--- src/rtl/align_seq.sv ---
// align_seq: acquisition sequencer for the SDI word aligner and TRS detector.
// It resets the detector, pulses the aligner, then searches for consistent TRS.
// On a timed-out search it retries the align, and after MAX_RETRIES failed
// windows it parks in FAIL. While locked, a run of TRS errors forces re-acquisition.
//
// state  | meaning
// -------+-----------------------------------------------------------
// IDLE   | disabled, all counters clear
// DRST   | detector held in reset for SETTLE_CYCLES
// ALIGN  | align pulse to the aligner for ALIGN_PULSE cycles
// SEARCH | counting consecutive good TRS inside a CHECK_CYCLES window
// LOCKED | alignment declared, watching for consecutive TRS errors
// FAIL   | retries exhausted, held until enable_i drops
module align_seq #(
    parameter int SETTLE_CYCLES = 64,
    parameter int ALIGN_PULSE   = 5,
    parameter int CHECK_CYCLES  = 1024,
    parameter int LOCK_COUNT    = 4,
    parameter int ERR_LIMIT     = 3,
    parameter int MAX_RETRIES   = 15
) (
    input  logic       sys_clk,
    input  logic       sys_rst_n,
    input  logic       enable_i,
    input  logic       trs_valid_i,
    input  logic       trs_err_i,
    output logic       align_o,
    output logic       det_rst_o,
    output logic       locked_o,
    output logic       fail_o,
    output logic [7:0] retries_o,
    output logic [2:0] state_o
);

    // One shared down-counter times DRST, ALIGN and the SEARCH window.
    localparam int TMR_MAX0 = (SETTLE_CYCLES > ALIGN_PULSE) ? SETTLE_CYCLES : ALIGN_PULSE;
    localparam int TMR_MAX  = (TMR_MAX0 > CHECK_CYCLES) ? TMR_MAX0 : CHECK_CYCLES;
    localparam int TMR_W    = (TMR_MAX > 1) ? $clog2(TMR_MAX) : 1;
    localparam int GOOD_W   = $clog2(LOCK_COUNT + 1);
    localparam int ERR_W    = $clog2(ERR_LIMIT + 1);

    localparam logic [TMR_W-1:0]  SETTLE_LD = TMR_W'(SETTLE_CYCLES - 1);
    localparam logic [TMR_W-1:0]  ALIGN_LD  = TMR_W'(ALIGN_PULSE - 1);
    localparam logic [TMR_W-1:0]  CHECK_LD  = TMR_W'(CHECK_CYCLES - 1);
    localparam logic [GOOD_W-1:0] GOOD_TC   = GOOD_W'(LOCK_COUNT);
    localparam logic [ERR_W-1:0]  ERR_TC    = ERR_W'(ERR_LIMIT);
    localparam logic [7:0]        RETRY_TC  = 8'(MAX_RETRIES);

    typedef enum logic [2:0] {
        ST_IDLE   = 3'd0,
        ST_DRST   = 3'd1,
        ST_ALIGN  = 3'd2,
        ST_SEARCH = 3'd3,
        ST_LOCKED = 3'd4,
        ST_FAIL   = 3'd5
    } state_t;

    state_t            state_q,   state_d;
    logic [TMR_W-1:0]  tmr_q,     tmr_d;
    logic [GOOD_W-1:0] good_q,    good_d;
    logic [ERR_W-1:0]  err_q,     err_d;
    logic [7:0]        retries_q, retries_d;
    logic [GOOD_W-1:0] good_nx;
    logic [ERR_W-1:0]  err_nx;
    logic [7:0]        retry_nx;

    // State and counter registers with synchronous active-low reset.
    always_ff @(posedge sys_clk) begin
        if (!sys_rst_n) begin
            state_q   <= ST_IDLE;
            tmr_q     <= '0;
            good_q    <= '0;
            err_q     <= '0;
            retries_q <= '0;
        end else begin
            state_q   <= state_d;
            tmr_q     <= tmr_d;
            good_q    <= good_d;
            err_q     <= err_d;
            retries_q <= retries_d;
        end
    end

    // Next-state and counter update; enable_i low overrides every state.
    always_comb begin
        state_d   = state_q;
        tmr_d     = tmr_q;
        good_d    = good_q;
        err_d     = err_q;
        retries_d = retries_q;
        good_nx   = '0;
        err_nx    = '0;
        retry_nx  = '0;

        if (!enable_i) begin
            state_d   = ST_IDLE;
            tmr_d     = '0;
            good_d    = '0;
            err_d     = '0;
            retries_d = '0;
        end else begin
            case (state_q)
                ST_IDLE: begin
                    state_d   = ST_DRST;
                    tmr_d     = SETTLE_LD;
                    good_d    = '0;
                    err_d     = '0;
                    retries_d = '0;
                end
                ST_DRST: begin
                    if (tmr_q == '0) begin
                        state_d = ST_ALIGN;
                        tmr_d   = ALIGN_LD;
                    end else begin
                        tmr_d = tmr_q - TMR_W'(1);
                    end
                end
                ST_ALIGN: begin
                    if (tmr_q == '0) begin
                        state_d = ST_SEARCH;
                        tmr_d   = CHECK_LD;
                        good_d  = '0;
                    end else begin
                        tmr_d = tmr_q - TMR_W'(1);
                    end
                end
                ST_SEARCH: begin
                    // An error in the same cycle as a valid still breaks the run.
                    if (trs_err_i)
                        good_nx = '0;
                    else if (trs_valid_i)
                        good_nx = good_q + GOOD_W'(1);
                    else
                        good_nx = good_q;
                    good_d = good_nx;
                    // Lock wins over a window expiring on the same cycle.
                    if (good_nx == GOOD_TC) begin
                        state_d = ST_LOCKED;
                        err_d   = '0;
                    end else if (tmr_q == '0) begin
                        retry_nx  = (retries_q == 8'hFF) ? retries_q : retries_q + 8'd1;
                        retries_d = retry_nx;
                        if (retry_nx == RETRY_TC) begin
                            state_d = ST_FAIL;
                        end else begin
                            state_d = ST_ALIGN;
                            tmr_d   = ALIGN_LD;
                        end
                    end else begin
                        tmr_d = tmr_q - TMR_W'(1);
                    end
                end
                ST_LOCKED: begin
                    if (trs_err_i)
                        err_nx = err_q + ERR_W'(1);
                    else if (trs_valid_i)
                        err_nx = '0;
                    else
                        err_nx = err_q;
                    err_d = err_nx;
                    if (err_nx == ERR_TC) begin
                        state_d   = ST_DRST;
                        tmr_d     = SETTLE_LD;
                        err_d     = '0;
                        retries_d = '0;
                    end
                end
                ST_FAIL: begin
                    state_d = ST_FAIL;
                end
                default: begin
                    state_d = ST_IDLE;
                end
            endcase
        end
    end

    // Outputs decode straight from the state register.
    assign align_o   = (state_q == ST_ALIGN);
    assign det_rst_o = (state_q == ST_DRST);
    assign locked_o  = (state_q == ST_LOCKED);
    assign fail_o    = (state_q == ST_FAIL);
    assign retries_o = retries_q;
    assign state_o   = state_q;

endmodule

--- config.mk ---
export PLATFORM = asap7
export DESIGN_NAME = align_seq
export DESIGN_NICKNAME = d
export VERILOG_FILES = /design/src/rtl/align_seq.sv
export SDC_FILE = /design/constraint.sdc
export NUM_CORES = 1
export LEC_CHECK = 0
export ABC_AREA = 0
export BUFFER_PORTS_ARGS = -buffer_cell BUFx2_ASAP7_75t_R
export CAP_MARGIN = 40
export CORE_ASPECT_RATIO = 1.25
export CORE_MARGIN = 0.5
export CORE_UTILIZATION = 63
export CORNER = WC
export CTS_BUF_LIST = BUFx8_ASAP7_75t_R BUFx16f_ASAP7_75t_R
export CTS_CLUSTER_SIZE = 8
export DETAILED_ROUTE_END_ITERATION = 10
export PLACE_DENSITY_LB_ADDON = 0.2
export SYNTH_ARGS = -nofsm -noshare
export SYNTH_HDL_FRONTEND = slang
export SYNTH_SLANG_ARGS = --single-unit
--- constraint.sdc ---
# times in ps, capacitances in fF
create_clock -name sys_clk -period 1301 [get_ports sys_clk]
set_input_delay 260.2 -clock sys_clk [delete_from_list [all_inputs] [get_ports sys_clk]]
set_output_delay 260.2 -clock sys_clk [all_outputs]
set_load 0.5 [all_outputs]
After elaboration in Yosys (flattened, before gate mapping)
Cells that the tools add are included.
{"block": "op_classes", "n_reduce_logical": 11, "n_mux": 32, "eq_ne": 17, "n_addsub": 4}
{"cell": "10-bit two-way mux", "n": 6}
{"cell": "10-bit case mux with 5 select lines", "n": 1}
{"cell": "3-bit two-way mux", "n": 11}
{"cell": "8-bit two-way mux", "n": 4}
{"cell": "8-bit case mux with 3 select lines", "n": 1}
{"cell": "3-bit case mux with 6 select lines", "n": 1}
{"cell": "2-bit two-way mux", "n": 6}
{"cell": "4-bit AND reduction", "n": 3}
{"cell": "10-bit zero test", "n": 1}
{"cell": "10-bit by 1-bit subtractor with 10-bit output (second input constant)", "n": 1}
{"cell": "3-bit equality test (second input constant)", "n": 3}
{"cell": "3-bit case mux with 3 select lines", "n": 1}
{"cell": "8-bit by 1-bit adder with 8-bit output (second input constant)", "n": 1}
{"cell": "8-bit by 4-bit equality test with 1-bit output (second input constant)", "n": 1}
{"cell": "8-bit equality test (second input constant)", "n": 1}
{"cell": "3-bit by 2-bit equality test with 1-bit output (second input constant)", "n": 2}
{"cell": "2-bit by 1-bit inequality test with 1-bit output (second input constant)", "n": 3}
{"cell": "2-bit inequality test (second input constant)", "n": 3}
{"cell": "3-bit inequality test (second input constant)", "n": 2}
{"cell": "2-bit case mux with 3 select lines", "n": 1}
{"cell": "2-bit AND reduction", "n": 3}
{"cell": "3-bit nonzero test", "n": 2}
{"cell": "5-bit nonzero test", "n": 1}
{"cell": "3-bit by 1-bit adder with 3-bit output (second input constant)", "n": 1}
{"cell": "other kinds (4)", "n": 4}
{"block": "totals", "input_bits": 5, "reg_bits": 26}

Longest topological paths before layout
Gate-level depths: netlist (run 1).
{"block": "logic_depth", "word_depth": 8, "mapped_depth": 9}

Worst setup path after synthesis (run 1)
No wires, ideal clock.
{"block": "synth_path", "path_type": "input -> register", "startpoint": "in trs_valid_i", "endpoint": "reg tmr_q[7]", "arrival_ps": 617.5, "slack_ps": 656.6, "path_buffers": 2, "setup_ps": 26.8, "required_time_ps": 1274.2, "stages": 8, "cell_sequence": "BUFx3 -> OR3x1 -> AO21x1 -> OA21x2 -> AOI211x1 -> AND4x1 -> OA211x2 -> BUFx6f"}
{"block": "synth_between", "elab_chain_cells": 7, "elab_cells_between_ends": 13}
{"element": "start, declared", "line": "25", "source": "input logic trs_valid_i,"}
{"element": "3-bit two-way mux / 2-bit two-way mux (equally long branches)", "line": "131, 156"}
{"element": "3-bit two-way mux / 2-bit two-way mux (equally long branches)", "line": "129, 154"}
{"element": "3-bit two-way mux / 2-bit two-way mux (equally long branches)", "line": "102", "source": "case (state_q)"}
{"element": "3-bit two-way mux / 2-bit two-way mux (equally long branches)", "line": "95", "source": "if (!enable_i) begin"}
{"element": "3-bit equality test / 2-bit equality test (equally long branches)", "line": "137, 161"}
{"element": "2-bit inequality test (no line) / 2-bit by 1-bit inequality test with 1-bit output (equally long branches)"}
{"element": "4-bit AND reduction (no line) *"}
{"element": "end signal, assigned", "line": "77", "source": "tmr_q <= tmr_d;"}
{"element": "end, declared", "line": "59", "source": "logic [TMR_W-1:0] tmr_q, tmr_d;"}
Mark *: on every way between the ends. The rest lies on a longest branch, timed or not. The select of a mux whose other input is x is not followed.
A chain may end at the register's enable or synchronous reset.

Worst setup path after layout (run 1)
{"block": "layout_path", "startpoint": "reg state_q[0] (netlist: state_o[0])", "endpoint": "out locked_o"}
{"block": "layout_between", "elab_chain_cells": 1}
{"element": "start, declared", "line": "58", "source": "state_t state_q, state_d;"}
{"element": "start signal, assigned", "line": "76", "source": "state_q <= state_d;"}
{"element": "3-bit equality test", "line": "181", "source": "assign locked_o = (state_q == ST_LOCKED);"}
{"element": "end, declared", "line": "29", "source": "output logic locked_o,"}
No other way between the ends.

==> results of run 1 <==
==> worst min-delay path by stage <==
| stage | endpoint | slack [ps] | from |
|---|---|---|---|
| after floorplan | retries_o[2]$_SDFFE_PN0P_ | 85 | retries_o[2]$_SDFFE_PN0P_ |
| after detailed placement | retries_o[2]$_SDFFE_PN0P_ | 90 | retries_o[2]$_SDFFE_PN0P_ |
| after global routing | retries_o[2]$_SDFFE_PN0P_ | 94 | retries_o[2]$_SDFFE_PN0P_ |
| after global placement | retries_o[2]$_SDFFE_PN0P_ | 89 | retries_o[2]$_SDFFE_PN0P_ |
| final | retries_o[2]$_SDFFE_PN0P_ | 93 | retries_o[2]$_SDFFE_PN0P_ |
| after CTS | retries_o[2]$_SDFFE_PN0P_ | 91 | retries_o[2]$_SDFFE_PN0P_ |
==> worst reg2reg max path, stage delays in order, from the launching register on <==
cell and delay [ps]:
DFFHQNx1 116, AND5x2 79, AND3x1 86, AND3x4 62, AOI211x1 79, AND5x1 76, OA21x2 37
==> power breakdown <==
group | switching (W) | internal [W] | total [W]
Clock | 0.00000590 | 0.00000818 | 0.0000141
Sequential | 0.000000646 | 0.0000190 | 0.0000197
Combinational | 0.00000348 | 0.00000296 | 0.00000673
==> flip-flops by register name, summed over array words and instances (netlist names) <==
name	count
tmr_q	10
retries_o	8
good_q	3
state_o	3
err_q	2
==> metal layers <==
metal	routed length, um	track usage	vias up
M2	179	0.221	1089
M6	0	0	0
M1	-	-	791
M4	29	0.0107	18
M5	13	0.0215	0
M7	0	0	-
M3	268	0.254	91
==> cell usage after synthesis (all sizes together) <==
master  number
AND2         8
AND3        18
AND4         4
AND5         3
AO21        18
AO211        1
AO221        2
AO32         4
AOI21       10
AOI211       3
BUF         22
DFFHQN      26
INV         22
NAND2       13
NAND3        1
NOR2         7
OA21        19
OA211        8
OAI21       10
OAI22        1
OR2          4
OR3         13
OR4          6
XNOR2        1
==> per-stage QoR <==
stage,power (W),std cells,utilization,hold WS [ps]
finish,0.0000406,279,0.675,93.1
global route,0.0000413,279,0.675,94.3
CTS,0.0000406,279,0.675,90.8
detailed placement,0.0000271,275,0.659,89.9
global placement,0.0000269,275,0.659,88.6
floorplan,0.0000269,224,-,84.7
==> cells in the final DEF, fill, tap and decap left out, types with 2 or more instances in the layout <==
cell,count
AND3x4,2
NOR2x1,7
AO221x1,2
OA211x2,8
OA21x2,19
INVx1,20
AO32x1,4
OR4x1,6
OR2x2,4
AND2x2,7
DFFHQNx1,26
BUFx2,19
AND3x2,2
AND4x1,4
NAND2x1,12
OAI21x1,10
AOI21x1,10
OR3x1,13
AND5x2,2
AND3x1,14
AO21x1,18
BUFx8,4
AOI211x1,3
==> kinds of logic after synthesis <==
| logic type | count (synthesis) | synth area share |
|---|---|---|
| buf+inv | 44 | 0.120 |
| compound gates | 76 | 0.310 |
| flops | 26 | 0.278 |
| simple gates | 77 | 0.285 |
| xor+xnor | 1 | 0.00589 |
==> cell type report <==
type | count | area, um^2
timing repair buffer | 19 | 1.39
fill | 235 | 13.8
inverter | 22 | 1.09
multi-input combinational | 154 | 16.4
sequential | 26 | 7.58
tap | 54 | 1.57
clock buffer | 4 | 0.700
==> results.tsv, run 1 <==
stage	metric	value	unit
place	GP Congestion	0.509	
sta	setup TNS	0	ps
drt	routed len/inst	1.76	um
pwr	P per Cell Area	1410	mW/mm^2
place	Worst Setup Slack post-DPL	618	ps
clock_tree	clk slew on worst S/H paths	28	ps
clock_tree	CTS Hold Buffers Added	0	
yosys	#FFs+latches synth	26	
yosys	Distinct cells, synth	35	
clock_tree	worst skew pair latency	66	ps
worst_setup_path	R2R Path Start	tmr_q[0]$_SDFFE_PN0P_	
yosys	syn_area_per_cell	0.122	um^2
grt	global-route wire length before repair	808	um
status	status	finished clean	
worst_setup_path	Bufs and invs on worst path	1	
sta	Tmin final	617	ps
drt	starting DRC count in detailed routing	16	
yosys	YS warnings	1	
place	Buffers on Ports	19	
clock_tree	number of buffers created by CTS	3	
grt	GR Overflow Total	0	
yosys	Yosys top cell area share	0.278	
grt	number of global-route vias before repair	1913	
layout	post-route cell area	28.7	um^2
sta	Final setup viols	0	
worst_setup_path	max incr delay on CP	137	ps
layout	diodes inserted	0	
floorplanning	Initial Util	0.641	
floorplanning	IO Pins	20	
clock_tree	clk root buf	BUFx8	
drt	Routed Wire Length	490	um
clock_tree	clock tree buffer depth	2	
worst_setup_path	CP max stage cell	DFFHQNx1	
sta	fmax	1620	MHz
worst_setup_path	delay-heaviest family, CP	flip-flops	
sta	final worst slack	684	ps
drt	Vias	1989	
worst_setup_path	crit path max fanout	8	
yosys	Synth area leader	DFFHQNx1	
worst_setup_path	Stages on worst setup path	3	
yosys	Post-Syn Nets	229	
yosys	largest cells by area after synthesis	DFFHQNx1 28%, OA21x2 7.1%, AO21x1 5.8%	
clock_tree	cts repair resizes	0	
sta	Tcrit/Tclk final	0.475	
run	max_cap viols	0	
worst_setup_path	crit-path cells	NAND2x2 > NOR2x1 > BUFx2	
worst_hold_path	HP Class	reg -> reg	
floorplanning	site row count	27	
sta	max-slew violation count	0	
pwr	Leakage	375	nW
worst_setup_path	crit end category	output port	
worst_setup_path	r2r setup slk	765	ps
pwr	Max IR drop VDD	1040	uV
layout	area grow syn2layout	5.41	%
floorplanning	die area	57.4	um^2
drt	post-route DRC violation count	0	
sta	RSZ-0062 raised after global routing	false	
drt	First-pass DRT Iterations	2	
worst_setup_path	critical path class	reg -> out	
sta	Fin Clk Skew	3.44	ps
worst_setup_path	critical path required time	1041	ps
floorplanning	Core Area	42.5	um^2
grt	GRT Resource Usage Total	0.107	
place	DPL Wire Length	370	um
worst_hold_path	hold depth	1	
floorplanning	Die Span X	6.88	um
worst_setup_path	R2R depth	6	
yosys	register area share after synthesis	0.278	
clock_tree	Sink Count	26	
clock_tree	# H-tree levels	1	
drt	antenna-violating nets left	0	
worst_setup_path	crit path to	locked_o	
yosys	Mapped Area	27.2	um^2
layout	Layout Nets	231	
floorplanning	overall die height	8.35	um
drt	via/cell ratio	7.13	
worst_setup_path	Startpoint Class	flip-flop	
sta	Rel. slew slack	0.344	
clock_tree	postcts setup bufs	0	
worst_setup_path	CP startpoint	state_o[0]$_SDFFE_PN0P_	
sta	worst slew pin tran	210	ps
worst_setup_path	crit path DAT	357	ps
clock_tree	CTS tree	done	
place	Area after DPL	28.0	um^2
layout	share of cells above drive strength 1	0.324	
grt	largest net degree at the start of global routing	26	
worst_setup_path	Worst R2R End	tmr_q[8]$_SDFFE_PN0P_	
yosys	cell count after synthesis	224	
sta	final hold vios	0	
No activity file was read; power rests on OpenSTA's default activity.
==> run 2, diff against run 1 <==
--- a/config.mk
+++ b/config.mk
@@ -10,7 +10,7 @@
 export CAP_MARGIN = 40
 export CORE_ASPECT_RATIO = 1.25
 export CORE_MARGIN = 0.5
-export CORE_UTILIZATION = 63
+export CORE_UTILIZATION = 59
 export CORNER = WC
 export CTS_BUF_LIST = BUFx8_ASAP7_75t_R BUFx16f_ASAP7_75t_R
 export CTS_CLUSTER_SIZE = 8
==> constraint.sdc (replaced) <==
# times in ps, capacitances in fF
create_clock -name sys_clk -period 600 [get_ports sys_clk]
set_input_delay 120 -clock sys_clk [delete_from_list [all_inputs] [get_ports sys_clk]]
set_output_delay 120 -clock sys_clk [all_outputs]
set_load 0.5 [all_outputs]
==> run 2 against run 1 <==
Effect of this change:
- routed wire length increased by 1.0%
- critical path depth increased by 4
- combinational power increased by 120%
- highest routed layer unchanged
- cell area increased by 1.7%
- largest cell class unchanged
- largest power group unchanged
- final cell count increased by 2.9%
- worst hold slack improved by 2.1 ps
- total power increased by 110%
- global-route usage decreased by 0.056 points
- die area increased by 5.9%
==> results.tsv, run 2 (synthesis results as in run 1) <==
stage	metric	value	unit	change
status	status	finished clean		unchanged
pwr	Leakage	384	nW	was 375 nW
clock_tree	postcts setup bufs	0		unchanged
worst_setup_path	Startpoint Class	flip-flop		unchanged
worst_setup_path	crit path DAT	567	ps	was 357 ps
floorplanning	Core Area	43.7	um^2	was 42.5 um^2
worst_setup_path	crit path max fanout	15		was 8
clock_tree	clk slew on worst S/H paths	28	ps	about the same
grt	number of global-route vias before repair	1921		was 1913
grt	GR Overflow Total	0		unchanged
grt	GRT Resource Usage Total	0.106		was 0.107
sta	fmax	1920	MHz	
sta	max-slew violation count	0		unchanged
pwr	switching share of power	0.266		was 0.247
floorplanning	site row count	27		unchanged
worst_hold_path	hold path endpoint	retries_o[2]$_SDFFE_PN0P_		unchanged
layout	Largest Register	tmr_q		unchanged
clock_tree	CTS Hold Buffers Added	0		unchanged
drt	Vias	2045		was 1989
sta	Tcrit/Tclk final	0.867		
grt	global-route wire length before repair	832	um	was 808 um
clock_tree	cts repair resizes	0		unchanged
drt	routed len/inst	1.72	um	was 1.76 um
sta	Tmin final	520	ps	
pwr	sequential power share	0.501		was 0.486
layout	share of cells above drive strength 1	0.348		was 0.324
worst_setup_path	critical path required time	646	ps	was 1041 ps
worst_setup_path	R2R Path Start	state_o[0]$_SDFFE_PN0P_		was tmr_q[0]$_SDFFE_PN0P_
floorplanning	die area	60.8	um^2	was 57.4 um^2
pwr	Psw	0.0000226	W	was 0.0000100 W
floorplanning	IO Pins	20		unchanged
pwr	Clk pwr share	0.322		was 0.348
pwr	combinational power share	0.177		was 0.166
pwr	P per Cell Area	2910	mW/mm^2	was 1410 mW/mm^2
drt	antenna-violating nets left	0		unchanged
worst_setup_path	Worst R2R End	retries_o[2]$_SDFFE_PN0P_		was tmr_q[8]$_SDFFE_PN0P_
drt	via/cell ratio	7.13		about the same
sta	Final setup viols	0		unchanged
layout	Layout Nets	239		was 231
sta	hold_ws	95.2	ps	was 93.1 ps
pwr	Int Power	0.0000619	W	was 0.0000302 W
layout	most frequent cells in the layout	27 x BUFx2, 26 x DFFHQNx1, 20 x INVx1		was 26 x DFFHQNx1, 20 x INVx1, 19 x OA21x2, 19 x BUFx2, 18 x AO21x1
drt	First-pass DRT Iterations	3		was 2
clock_tree	CTS tree	done		unchanged
sta	Rel. slew slack	0.382		was 0.344
worst_setup_path	r2r setup slk	80	ps	was 765 ps
worst_hold_path	worst hold start	retries_o[2]$_SDFFE_PN0P_		unchanged
grt	largest net degree at the start of global routing	26		unchanged
sta	RSZ-0062 raised after global routing	false		unchanged
pwr	Max IR drop VDD	980	uV	was 1040 uV
sta	worst slew pin tran	198	ps	was 210 ps
run	max_cap viols	0		unchanged
worst_setup_path	R2R depth	7		was 6
layout	max FFs per register	10		unchanged
layout	most common cell after layout, fill and taps aside	BUFx2		was DFFHQNx1
place	Buffers on Ports	19		unchanged
worst_setup_path	critical path class	reg -> reg		was reg -> out
floorplanning	Initial Util	0.623		was 0.641
sta	Fin Clk Skew	3.64	ps	was 3.44 ps
floorplanning	overall die height	8.60	um	was 8.35 um
clock_tree	# H-tree levels	1		unchanged
worst_setup_path	crit end category	flip-flop		was output port
floorplanning	Die Span X	7.08	um	was 6.88 um
worst_setup_path	CP max stage cell	DFFHQNx1		unchanged
drt	Routed Wire Length	495	um	was 490 um
place	DPL Wire Length	377	um	was 370 um
sta	setup TNS	0	ps	unchanged
clock_tree	clk root buf	BUFx8		unchanged
layout	diodes inserted	0		unchanged
pwr	Power Total	0.0000848	W	was 0.0000406 W
drt	starting DRC count in detailed routing	35		was 16
worst_setup_path	crit-path cells	INVx6 > AND3x4 > AO32x1 > NAND3x1 > BUFx2 > OAI21x1 > AOI21x1		was NAND2x2 > NOR2x1 > BUFx2
place	GP Congestion	0.531		was 0.509
clock_tree	Sink Count	26		unchanged
clock_tree	number of buffers created by CTS	3		unchanged
layout	area grow syn2layout	7.18	%	was 5.41%
drt	post-route DRC violation count	0		unchanged
sta	final hold vios	0		unchanged
worst_hold_path	HP Class	reg -> reg		unchanged
worst_setup_path	max incr delay on CP	142	ps	was 137 ps
worst_hold_path	hold depth	1		unchanged
clock_tree	worst skew pair latency	67	ps	was 66 ps
clock_tree	clock tree buffer depth	2		unchanged
run 2: cell count changes in the layout (fill, tap and decap cells not counted), sizes merged:
cell  change
INV       +1
BUF       +7
run 2: power groups by stage:
stage / registers [W] / clock network, W / logic, W
2_1_floorplan: 0.0000436 / 0 / 0.0000143
3_3_place_gp: 0.0000439 / 0 / 0.0000146
3_5_place_dp: 0.0000440 / 0 / 0.0000149
4_1_cts: 0.0000425 / 0.0000275 / 0.0000149
5_1_grt: 0.0000426 / 0.0000287 / 0.0000156
6_report: 0.0000425 / 0.0000273 / 0.0000150
run 2: cell type report:
type,count,area [um^2]
timing repair buffer,27,1.97
fill,253,14.5
clock buffer,3,0.525
tap,54,1.57
multi-input combinational,154,16.4
inverter,22,1.09
clock inverter,1,0.0729
sequential,26,7.58
run 2: per-layer routing:
layer	up-vias	global-route usage	wire length (um)	part of all wire
M7	-	0	0	0
M6	0	0	0	0
M5	0	0.0296	11	0.022
M4	14	0.0181	36	0.073
M3	127	0.232	275	0.56
M2	1097	0.227	171	0.35
M1	807	-	-	-
run 2: per-stage QoR:
step           utilization  instance area [um^2]  setup slack (ps)  instances
2_1_floorplan            -                  27.2              95.8        224
5_1_grt              0.668                  29.2              60.3        287
3_5_place_dp         0.654                  28.6              65.6        283
6_report             0.668                  29.2              79.6        287
3_3_place_gp         0.654                  28.6              76.7        283
4_1_cts              0.668                  29.2              81.2        287
run 2: worst max-delay path by stage:
stage	startpoint	endpoint	slack, ps
after floorplan	trs_valid_i	tmr_q[7]$_SDFFE_PN0P_	96
after global placement	trs_err_i	tmr_q[7]$_SDFFE_PN0P_	77
after detailed placement	trs_valid_i	retries_o[2]$_SDFFE_PN0P_	66
after CTS	state_o[0]$_SDFFE_PN0P_	retries_o[2]$_SDFFE_PN0P_	81
after global routing	state_o[0]$_SDFFE_PN0P_	retries_o[2]$_SDFFE_PN0P_	60
final	state_o[0]$_SDFFE_PN0P_	retries_o[2]$_SDFFE_PN0P_	80
run 2: critical path: cells and delay by family, from the launching register on:
kind,cells,cell delay (ps)
DFF,1,142
and+or+nand+nor,2,160
AOI/OAI and AO/OA,3,100
buffers and inverters,2,95
==> run 3, diff against run 2 <==
--- a/config.mk
+++ b/config.mk
@@ -9,7 +9,7 @@
 export BUFFER_PORTS_ARGS = -buffer_cell BUFx2_ASAP7_75t_R
 export CAP_MARGIN = 40
 export CORE_ASPECT_RATIO = 1.25
-export CORE_MARGIN = 0.5
+export CORE_MARGIN = 0.75
 export CORE_UTILIZATION = 59
 export CORNER = WC
 export CTS_BUF_LIST = BUFx8_ASAP7_75t_R BUFx16f_ASAP7_75t_R
==> run 3 against run 2 <==
Effect of this change:
- flip-flop and latch count unchanged
- largest cell class unchanged
- worst hold slack worse by 3.8 ps
- routed wire length down 2.8%
- sequential share of layout area up 0.26 points
- via count down 3.4%
- total power down 0.37%
- die area up 13%
- first-iteration DRC count down 23%
- setup slack better by 16 ps
- non-clock buffer count down 4
- highest routed layer unchanged
- core utilization down 1.3 points
==> results.tsv, run 3 (synthesis results as in run 1) <==
stage	metric	value	unit	change
drt	routed len/inst	1.70	um	was 1.72 um
drt	via/cell ratio	6.98		was 7.13
layout	most frequent cells in the layout	26 x DFFHQNx1, 23 x BUFx2, 20 x INVx1		was 27 x BUFx2, 26 x DFFHQNx1, 20 x INVx1
pwr	switching share of power	0.265		was 0.266
floorplanning	site row count	27		unchanged
floorplanning	overall die height	9.10	um	was 8.60 um
worst_setup_path	CP max stage cell	DFFHQNx1		unchanged
clock_tree	clk slew on worst S/H paths	29	ps	was 28 ps
sta	Rel. slew slack	0.499		was 0.382
drt	First-pass DRT Iterations	2		was 3
pwr	Psw	0.0000224	W	was 0.0000226 W
drt	starting DRC count in detailed routing	27		was 35
floorplanning	IO Pins	20		unchanged
sta	Tcrit/Tclk final	0.840		was 0.867
drt	post-route DRC violation count	0		unchanged
grt	GR Overflow Total	0		unchanged
clock_tree	clock tree buffer depth	2		unchanged
place	Buffers on Ports	19		unchanged
clock_tree	cts repair resizes	0		unchanged
drt	Routed Wire Length	481	um	was 495 um
layout	Layout Utilization	0.655		was 0.668
worst_hold_path	HP Class	reg -> reg		unchanged
sta	Fin Clk Skew	3.67	ps	was 3.64 ps
sta	max-slew violation count	0		unchanged
floorplanning	die area	68.9	um^2	was 60.8 um^2
drt	Vias	1975		was 2045
place	cell total after placement	279		was 283
layout	FILL cells	230		was 253
grt	largest net degree at the start of global routing	26		unchanged
floorplanning	Core Area	44.1	um^2	was 43.7 um^2
worst_setup_path	critical path required time	648	ps	was 646 ps
worst_setup_path	delay-heaviest family, CP	flip-flops		was simple AND/OR/NAND/NOR gates
pwr	sequential power share	0.505		was 0.501
worst_setup_path	critical path class	reg -> reg		unchanged
sta	worst slew pin tran	160	ps	was 198 ps
sta	Tmin final	504	ps	was 520 ps
clock_tree	postcts setup bufs	0		unchanged
worst_setup_path	Stages on worst setup path	7		unchanged
clock_tree	CTS tree	done		unchanged
layout	most common cell after layout, fill and taps aside	DFFHQNx1		was BUFx2
sta	setup TNS	0	ps	unchanged
floorplanning	Die Span X	7.58	um	was 7.08 um
clock_tree	CTS Hold Buffers Added	0		unchanged
pwr	Leakage	379	nW	was 384 nW
sta	fmax	1980	MHz	was 1920 MHz
worst_hold_path	hold depth	1		unchanged
pwr	Max IR drop VDD	1020	uV	was 980 uV
clock_tree	worst skew pair latency	67	ps	about the same
drt	antenna-violating nets left	0		unchanged
clock_tree	number of buffers created by CTS	3		unchanged
worst_setup_path	R2R depth	7		unchanged
layout	Post-Layout Cell Count	283		was 287
layout	diodes inserted	0		unchanged
layout	Layout Nets	235		was 239
pwr	Clk pwr share	0.322		about the same
layout	Largest Register	tmr_q		unchanged
layout	share of cells above drive strength 1	0.336		was 0.348
grt	number of global-route vias before repair	1892		was 1921
worst_setup_path	Startpoint Class	flip-flop		unchanged
pwr	combinational power share	0.173		was 0.177
sta	RSZ-0062 raised after global routing	false		unchanged
sta	Final setup viols	0		unchanged
pwr	Int Power	0.0000618	W	was 0.0000619 W
worst_setup_path	crit end category	flip-flop		unchanged
floorplanning	Initial Util	0.618		was 0.623
layout	max FFs per register	10		unchanged
worst_setup_path	max incr delay on CP	145	ps	was 142 ps
pwr	P per Cell Area	2930	mW/mm^2	was 2910 mW/mm^2
clock_tree	Sink Count	26		unchanged
worst_setup_path	crit path DAT	552	ps	was 567 ps
place	DPL Wire Length	362	um	was 377 um
worst_setup_path	crit path max fanout	15		unchanged
clock_tree	clk root buf	BUFx8		unchanged
status	status	finished clean		unchanged
clock_tree	# H-tree levels	1		unchanged
grt	GRT Resource Usage Total	0.0929		was 0.106
layout	area grow syn2layout	6.10	%	was 7.18%
grt	global-route wire length before repair	817	um	was 832 um
place	GP Congestion	0.500		was 0.531
worst_setup_path	crit-path cells	INVx5 > OR3x1 > AO211x2 > NAND3x1 > BUFx2 > AO21x1 > AND3x1		was INVx6 > AND3x4 > AO32x1 > NAND3x1 > BUFx2 > OAI21x1 > AOI21x1
run	max_cap viols	0		unchanged
sta	final hold vios	0		unchanged
worst_setup_path	Bufs and invs on worst path	2		unchanged
## run 3: cell count changes in the layout (fill, tap and decap cells not counted), sizes merged
| cell | change |
|---|---|
| BUF | -4 |
## run 3: worst paths after layout
path	from	endpoint	slack [ps]
max	state_o[2]$_SDFFE_PN0P_	retries_o[5]$_SDFFE_PN0P_	96
min	retries_o[2]$_SDFFE_PN0P_	retries_o[2]$_SDFFE_PN0P_	91
max reg2reg	state_o[2]$_SDFFE_PN0P_	retries_o[5]$_SDFFE_PN0P_	96
min reg2reg	retries_o[2]$_SDFFE_PN0P_	retries_o[2]$_SDFFE_PN0P_	91
## run 3: power by group through the flow
stage	clock network (W)	logic [W]	registers, W
4_1_cts	0.0000276	0.0000145	0.0000427
3_3_place_gp	0	0.0000143	0.0000441
2_1_floorplan	0	0.0000143	0.0000436
5_1_grt	0.0000288	0.0000153	0.0000427
6_report	0.0000272	0.0000146	0.0000427
3_5_place_dp	0	0.0000145	0.0000441
## run 3: stage by stage
| step | setup slack, ps | area (um^2) | total power [W] | hold WS (ps) |
|---|---|---|---|---|
| 3_3_place_gp | 85.4 | 28.3 | 0.0000584 | 87.4 |
| 5_1_grt | 77.0 | 28.9 | 0.0000868 | 96.0 |
| 3_5_place_dp | 82.4 | 28.3 | 0.0000586 | 90.8 |
| 6_report | 95.7 | 28.9 | 0.0000845 | 91.3 |
| 4_1_cts | 97.5 | 28.9 | 0.0000848 | 91.0 |
| 2_1_floorplan | 95.8 | 27.2 | 0.0000579 | 84.7 |
## run 3: worst register-to-register path: cells and delay by family (launching register included)
family	cells	stage delay (ps)
buffers and inverters	2	103
flip-flops	1	145
AND/OR/NAND/NOR	3	140
AO/OA/AOI/OAI	2	98
## run 3: per-layer routing
metal	vias to the layer above	GRT usage	part of all wire	wire [um]
M2	1081	0.182	0.36	173
M1	799	-	-	-
M7	-	0	0	0
M3	77	0.215	0.55	263
M4	18	0.0158	0.052	25
M6	0	0	0	0
M5	0	0.0329	0.040	19
## run 3: cell type report
cell class	instances	area (um^2)	share of cell area
Multi-Input combinational cell	154	16.4	0.567
Sequential cell	26	7.58	0.262
Timing Repair Buffer	23	1.68	0.0580
Tap cell	54	1.57	0.0545
Inverter	22	1.09	0.0378
Clock buffer	3	0.525	0.0182
Clock inverter	1	0.0729	0.00252
